--- config.mk ---
export PLATFORM = asap7
export DESIGN_NAME = scene_loader
export DESIGN_NICKNAME = d
export VERILOG_FILES = /design/src/rtl/physics_pkg.sv /design/src/rtl/sprite_shadow_regs.sv /design/src/rtl/scene_loader.sv
export SDC_FILE = /design/constraint.sdc
export NUM_CORES = 2
export LEC_CHECK = 0
export ABC_AREA = 1
export CAP_MARGIN = 15
export CORE_ASPECT_RATIO = 1.1
export CORE_UTILIZATION = 58
export CORNER = BC
export CTS_BUF_LIST = BUFx4_ASAP7_75t_R
export CTS_CLUSTER_DIAMETER = 8
export DETAILED_ROUTE_END_ITERATION = 10
export DONT_BUFFER_PORTS = 1
export PLACE_DENSITY = 0.78
export SETUP_SLACK_MARGIN = 30.0
export SLEW_MARGIN = 10
export SYNTH_ARGS = -nofsm -noshare
export SYNTH_HDL_FRONTEND = slang
export SYNTH_SLANG_ARGS = --single-unit
--- constraint.sdc ---
# times in ps, capacitances in fF
create_clock -name clk_162 -period 270 [get_ports clk_162]
set_input_delay 13.5 -clock clk_162 [delete_from_list [all_inputs] [get_ports clk_162]]
set_output_delay 13.5 -clock clk_162 [all_outputs]
set_load 0.5 [all_outputs]
--- src/rtl/physics_pkg.sv ---
// Shared types and constants for the scene loader and its shadow register file.
package physics_pkg;

    localparam logic [7:0] SYNC_BYTE = 8'hA5;

    typedef enum logic [1:0] {
        IDLE,
        LOAD,
        CSUM,
        COMMIT
    } loader_state_t;

    // Record = locations, velocities, mass (WIDTH/2 bits), one radius byte
    function automatic int unsigned bytes_per_sprite(input int unsigned width,
                                                     input int unsigned dims);
        return 2 * dims * (width / 8) + width / 16 + 1;
    endfunction

endpackage

--- src/rtl/sprite_shadow_regs.sv ---
// Shadow copy of a scene being received: one byte is written per cycle at the
// field position selected by the sprite index and the byte offset in its record.
module sprite_shadow_regs
    import physics_pkg::*;
#(
    parameter int unsigned SPRITES    = 9,
    parameter int unsigned WIDTH      = 32,
    parameter int unsigned DIMENSIONS = 2,
    localparam int unsigned BPS       = bytes_per_sprite(WIDTH, DIMENSIONS),
    localparam int unsigned SPR_W     = (SPRITES > 1) ? $clog2(SPRITES) : 1,
    localparam int unsigned OFF_W     = $clog2(BPS)
) (
    input  logic                                clk,
    input  logic                                rst_n,
    input  logic                                we_i,
    input  logic [SPR_W-1:0]                    sprite_i,
    input  logic [OFF_W-1:0]                    off_i,
    input  logic [7:0]                          byte_i,
    output logic [SPRITES*DIMENSIONS*WIDTH-1:0] loc_o,
    output logic [SPRITES*DIMENSIONS*WIDTH-1:0] velo_o,
    output logic [SPRITES*(WIDTH/2)-1:0]        mass_o,
    output logic [SPRITES*7-1:0]                radius_o
);

    localparam int unsigned WB     = WIDTH / 8;
    localparam int unsigned MB     = WIDTH / 16;
    localparam int unsigned MW     = WIDTH / 2;
    localparam int unsigned V_OFF  = DIMENSIONS * WB;
    localparam int unsigned M_OFF  = 2 * DIMENSIONS * WB;
    localparam int unsigned R_OFF  = M_OFF + MB;

    // Fields arrive MSB-first, so byte b of a field lands in lane (bytes-1-b)
    always_ff @(posedge clk or negedge rst_n) begin
        if (!rst_n) begin
            loc_o    <= '0;
            velo_o   <= '0;
            mass_o   <= '0;
            radius_o <= '0;
        end else if (we_i) begin
            for (int s = 0; s < SPRITES; s++) begin
                if (sprite_i == SPR_W'(s)) begin
                    for (int d = 0; d < DIMENSIONS; d++) begin
                        for (int b = 0; b < WB; b++) begin
                            if (off_i == OFF_W'(d * WB + b))
                                loc_o[(s*DIMENSIONS+d)*WIDTH + (WB-1-b)*8 +: 8] <= byte_i;
                            if (off_i == OFF_W'(V_OFF + d * WB + b))
                                velo_o[(s*DIMENSIONS+d)*WIDTH + (WB-1-b)*8 +: 8] <= byte_i;
                        end
                    end
                    for (int b = 0; b < MB; b++) begin
                        if (off_i == OFF_W'(M_OFF + b))
                            mass_o[s*MW + (MB-1-b)*8 +: 8] <= byte_i;
                    end
                    if (off_i == OFF_W'(R_OFF))
                        radius_o[s*7 +: 7] <= byte_i[6:0];
                end
            end
        end
    end

endmodule

--- src/rtl/scene_loader.sv ---
// Assembles a checksummed scene from a host byte stream and atomically commits
// it to the physics engine's init_* inputs, strobing data_ready on success.
module scene_loader
    import physics_pkg::*;
#(
    parameter int unsigned SPRITES    = 9,
    parameter int unsigned WIDTH      = 32,
    parameter int unsigned DIMENSIONS = 2,
    parameter int unsigned TIMEOUT    = 1_620_000
) (
    input  logic                                clk_162,
    input  logic                                rst_l,
    input  logic [7:0]                          rx_data,
    input  logic                                rx_valid,
    output logic                                rx_ready,
    output logic [SPRITES*DIMENSIONS*WIDTH-1:0] init_locations,
    output logic [SPRITES*DIMENSIONS*WIDTH-1:0] init_velos,
    output logic [SPRITES*(WIDTH/2)-1:0]        masses,
    output logic [SPRITES*7-1:0]                radii,
    output logic                                data_ready,
    output logic                                frame_err,
    output logic                                busy
);

    localparam int unsigned BPS   = bytes_per_sprite(WIDTH, DIMENSIONS);
    localparam int unsigned SPR_W = (SPRITES > 1) ? $clog2(SPRITES) : 1;
    localparam int unsigned OFF_W = $clog2(BPS);
    localparam int unsigned TO_W  = $clog2(TIMEOUT);

    loader_state_t    state_q, state_d;
    logic [SPR_W-1:0] spr_q, spr_d;
    logic [OFF_W-1:0] off_q, off_d;
    logic [7:0]       xor_q, xor_d;
    logic [TO_W-1:0]  cnt_q, cnt_d;
    logic             csum_ok_q, csum_ok_d;
    logic             data_ready_q, data_ready_d;
    logic             frame_err_q, frame_err_d;
    logic             xfer_c;
    logic             timeout_c;

    logic [SPRITES*DIMENSIONS*WIDTH-1:0] sh_loc;
    logic [SPRITES*DIMENSIONS*WIDTH-1:0] sh_velo;
    logic [SPRITES*(WIDTH/2)-1:0]        sh_mass;
    logic [SPRITES*7-1:0]                sh_radius;

    assign rx_ready   = (state_q != COMMIT);
    assign busy       = (state_q != IDLE);
    assign xfer_c     = rx_valid & rx_ready;
    assign timeout_c  = (cnt_q == TO_W'(TIMEOUT - 1));
    assign data_ready = data_ready_q;
    assign frame_err  = frame_err_q;

    sprite_shadow_regs #(
        .SPRITES    (SPRITES),
        .WIDTH      (WIDTH),
        .DIMENSIONS (DIMENSIONS)
    ) u_shadow (
        .clk      (clk_162),
        .rst_n    (rst_l),
        .we_i     (xfer_c && (state_q == LOAD)),
        .sprite_i (spr_q),
        .off_i    (off_q),
        .byte_i   (rx_data),
        .loc_o    (sh_loc),
        .velo_o   (sh_velo),
        .mass_o   (sh_mass),
        .radius_o (sh_radius)
    );

    always_ff @(posedge clk_162 or negedge rst_l) begin
        if (!rst_l) begin
            state_q      <= IDLE;
            spr_q        <= '0;
            off_q        <= '0;
            xor_q        <= '0;
            cnt_q        <= '0;
            csum_ok_q    <= 1'b0;
            data_ready_q <= 1'b0;
            frame_err_q  <= 1'b0;
        end else begin
            state_q      <= state_d;
            spr_q        <= spr_d;
            off_q        <= off_d;
            xor_q        <= xor_d;
            cnt_q        <= cnt_d;
            csum_ok_q    <= csum_ok_d;
            data_ready_q <= data_ready_d;
            frame_err_q  <= frame_err_d;
        end
    end

    // A transfer always beats the timeout terminal count in the same cycle
    always_comb begin
        state_d      = state_q;
        spr_d        = spr_q;
        off_d        = off_q;
        xor_d        = xor_q;
        cnt_d        = cnt_q;
        csum_ok_d    = csum_ok_q;
        data_ready_d = 1'b0;
        frame_err_d  = 1'b0;
        case (state_q)
            IDLE: begin
                if (xfer_c && (rx_data == SYNC_BYTE)) begin
                    spr_d   = '0;
                    off_d   = '0;
                    xor_d   = '0;
                    cnt_d   = '0;
                    state_d = LOAD;
                end
            end
            LOAD: begin
                if (xfer_c) begin
                    xor_d = xor_q ^ rx_data;
                    cnt_d = '0;
                    if (off_q == OFF_W'(BPS - 1)) begin
                        off_d = '0;
                        if (spr_q == SPR_W'(SPRITES - 1))
                            state_d = CSUM;
                        else
                            spr_d = spr_q + SPR_W'(1);
                    end else begin
                        off_d = off_q + OFF_W'(1);
                    end
                end else if (timeout_c) begin
                    frame_err_d = 1'b1;
                    state_d     = IDLE;
                end else begin
                    cnt_d = cnt_q + TO_W'(1);
                end
            end
            CSUM: begin
                if (xfer_c) begin
                    csum_ok_d = (rx_data == xor_q);
                    state_d   = COMMIT;
                end else if (timeout_c) begin
                    frame_err_d = 1'b1;
                    state_d     = IDLE;
                end else begin
                    cnt_d = cnt_q + TO_W'(1);
                end
            end
            COMMIT: begin
                data_ready_d = csum_ok_q;
                frame_err_d  = !csum_ok_q;
                state_d      = IDLE;
            end
            default: state_d = IDLE;
        endcase
    end

    // Committed scene only changes on a verified frame
    always_ff @(posedge clk_162 or negedge rst_l) begin
        if (!rst_l) begin
            init_locations <= '0;
            init_velos     <= '0;
            masses         <= '0;
            radii          <= '0;
        end else if ((state_q == COMMIT) && csum_ok_q) begin
            init_locations <= sh_loc;
            init_velos     <= sh_velo;
            masses         <= sh_mass;
            radii          <= sh_radius;
        end
    end

endmodule

==> qor.csv <==
metric,value,unit
synthesis-to-finish area growth,15.6,%
Fmax achieved,3620,MHz
drt pass-1 iters,6,
Worst path max stage delay,33,ps
Critical Path AT,380,ps
critical path's slowest cell,NOR2x1,
CP required,373,ps
Port Buffer Count,0,
Clock Latency Late Sink,122,ps
Psw,0.00981,W
final worst slack,-6.51,ps
post-synthesis simple-gate area fraction,15.8,%
dpl hpwl,31.9,mm
Starting Density,58.2,%
R2R depth,8,
worst-path cell chain,BUFx2 > BUFx2 > BUFx2 > BUFx2 > BUFx8 > BUFx2 > BUFx8 > NOR2x1 > NAND2x1 > OAI21x1 > NAND2x2 > INVx2 > AND2x2 > NOR2x1,
final instance area,0.00205,mm2
worst r2r dst,init_velos[292],
clk slew on worst S/H paths,14,ps
Clock power frac,40.5,%
cell taking the most area after synthesis,DFFASRHQNx1,
post-synthesis adder-cell area fraction,0,%
area of the core,0.00304,mm2
crit path max fanout,60,
GP Congestion,0.601,
YS warnings,1,
outcome,"complete, but fails checks",
register area share after synthesis,59.1,%
relative slew slack,4.91,%
Worst-Margin Slew,304,ps
ant diodes,0,
Die Area,0.00328,mm2
Worst setup SP type,primary input,
Die Y,60.0,um
WL final,47.0,mm
Worst Setup Path Type,in -> reg,
Num Clock Sinks,2761,
pins over their slew limit,0,
ANT nets after route,0,
via count,120000,
# IOs,1374,
Fill cells,14600,
Mapped Area,0.00177,mm2
unrepaired setup endpoints after global routing,true,
DR iter-0 viols,3749,
Post-Syn Instances,11800,
PD cells,14100,mW/mm2
Wirelength per Cell,2.94,um
vias in the first global route,101000,
switching part of the total,34.0,%
placed cell areas,0.00190,mm2
Vias/cell,7.53,
Final Net Count,15000,
Root Driver,BUFx4,
Design Power,0.0288,W
XOR/XNOR share of the synthesized area,0.0725,%
post-synthesis compound-gate area fraction,15.8,%
Row Count,214,
Setup crit start,rx_data[4],
worst vdd ir,7640,uV
Syn Area/Cell,0.151,um2
Max H-tree Level,5,
CTS tree,done,
Async SR Flop Fraction,100,%
Place WS,-17.6,ps
Gate power share,18.9,%
Crit path top cell by count,BUFx2,
Reg-to-Reg Start,state_q[1],
Setup Viol. Count Final,12,
Yosys reg bits,2761,
CTS Buffer Depth,4,
first-pass GRT wire length,66.3,mm
grt total ovfl,0,
leakage,1030,nW
register-to-register setup slack,6,ps
Final period util,102,%
failing checks,negative setup slack,
pin count of the biggest net entering global routing,86,
Setup crit end kind,flip-flop,
register share of total power,40.6,%
GRT Overall Usage,16.5,%
FF/Latch Area,0.00105,mm2
post-layout util,67.3,%
area of the multi-input gates,579,um2
Hold Crit Class,in -> reg,
DRC,0,
Area contributors post-synth,"DFFASRHQNx1 (59%), AO21x1 (10%), NOR2x1 (6.4%)",
max-cap viol count,0,
final hold slack,16.5,ps
Clock Skews,8.87,ps
largest family of logic cells by synthesized area,compound AO/OA/AOI/OAI gates,
die width,54.7,um
share of post-route cells with drive strength above 1,14.1,%
cts bufs inserted,440,
Final Hold Fails,0,
top_reg_cell synth,DFFASRHQNx1,
Synth cell types,40,
top-area cell type share of the netlist area,59.1,%
Pint,0.0190,W
worst setup path endpoint,off_q[4],
Tmin final,277,ps
how the worst min path moves through the flow:
| stage | startpoint | endpoint | slack (ps) | cells past startpoint |
|---|---|---|---|---|
| final | rx_data[6] | u_shadow.radius_o[41] | 17 | 9 |
| after global routing | rx_data[1] | u_shadow.loc_o[217] | 6 | 9 |
| after CTS | rx_data[7] | u_shadow.velo_o[575] | 1 | 8 |
| after detailed placement | rst_l | u_shadow.loc_o[115] | 19 | 1 |
| after global placement | rst_l | u_shadow.loc_o[115] | 19 | 1 |
| after floorplan | rst_l | cnt_q[0] | -3 | 0 |
sequential cells by signal, indices dropped and copies added, names as in the netlist, 2 cells and up:
name / count
init_locations: 576
u_shadow.radius_o: 63
radii: 63
xor_q: 8
u_shadow.mass_o: 144
spr_q: 4
cnt_q: 21
u_shadow.loc_o: 576
state_q: 2
u_shadow.velo_o: 576
off_q: 5
masses: 144
init_velos: 576
final cells by class:
| class | instances | share of cell area, % |
|---|---|---|
| Clock buffer | 673 | 3.35 |
| Clock inverter | 100 | 0.335 |
| Inverter | 2301 | 4.98 |
| Multi-Input combinational cell | 5940 | 28.3 |
| Sequential cell | 2761 | 51.1 |
| Tap cell | 644 | 0.917 |
| Tie cell | 2761 | 5.90 |
| Timing Repair Buffer | 826 | 5.10 |
| Timing Repair inverter | 2 | 0.0114 |
critical path: cells and delay by family:
| kind | cells | cell delay [ps] |
|---|---|---|
| buffers and inverters | 8 | 143 |
| and+or+nand+nor | 5 | 113 |
| AOI/OAI and AO/OA | 1 | 21 |
kinds of logic (layout without fill, tap and decap cells):
kind of cell	Yosys count	count (layout)
XOR/XNOR	8	8
other	1	2761
buffers and inverters	3074	3902
AO/OA/AOI/OAI	2944	2944
AND/OR/NAND/NOR	2965	2988
flip-flops	2761	2761
per-layer routing:
metal	track usage (%)	vias up	wire, um	part of all wire [%]
M1	-	40300	-	-
M2	37.4	65800	12700	27
M3	31.5	12700	21800	46
M4	9.73	1481	10600	22
M5	3.88	58	1870	4.0
M6	0.0544	2	70	0.15
M7	0	-	0	0
synthesized netlist by cell type, types with 11 or more instances:
library cell,count
BUFx4f,25
NOR2x2,14
AOI21x1,21
AND3x1,893
NOR2x1,1291
DFFASRHQNx1,2761
OA21x2,138
BUFx6f,27
AO21x1,2102
NAND3x1,166
INVx1,2285
BUFx2,597
OAI21x1,671
BUFx3,107
AND2x2,52
AND2x4,11
NAND2x1,424
NAND2x2,93
power groups by stage:
| stage | sequential [W] | clock [W] | combinational [W] |
|---|---|---|---|
| finish | 0.0117 | 0.0117 | 0.00545 |
| global route | 0.0117 | 0.0122 | 0.00568 |
| CTS | 0.0117 | 0.0116 | 0.00516 |
| detailed placement | 0.0120 | 0 | 0.00472 |
| global placement | 0.0120 | 0 | 0.00468 |
| floorplan | 0.0119 | 0 | 0.00366 |
placed cells by master, fill, tap and decap left out, types with 4 or more instances in the layout:
cell and n:
DFFASRHQNx1 2761, OR4x1 9, AND3x4 12, AO21x1 2102, INVx1 2265, XNOR2x2 4, BUFx8 17, INVx4 19
BUFx6f 254, TIEHIx1 2761, INVx2 89, BUFx4f 8, BUFx12f 79, AOI21x1 21, AND2x2 27, BUFx16f 5
NAND3x2 36, AND3x1 880, NAND2x2 185, XOR2x2 4, OAI21x1 671, NOR2x2 79, BUFx10 8, AND2x4 34
OA21x2 138, INVx3 18, AO21x2 7, NOR2x1 1226, INVx5 5, BUFx2 78, AND2x6 5, NAND2x1 352
BUFx4 677, NAND3x1 131, BUFx3 370
stage by stage:
stage / setup TNS (ps) / std cells
after floorplan: 0 / 14500
after global placement: -337 / 14800
after detailed placement: -372 / 14800
after CTS: -0.326 / 15900
after global routing: -12.4 / 16000
final: -31.3 / 16000
timing repair:
item	4_1_cts	5_1_grt
cloned	54	33
hold endpoints to repair	4147	5
setup endpoints to repair	1606	2069
hold buffers	86	1
setup buffers	89	123
pin swaps	83	119
Note: power is estimated with default switching activity, not from simulation.
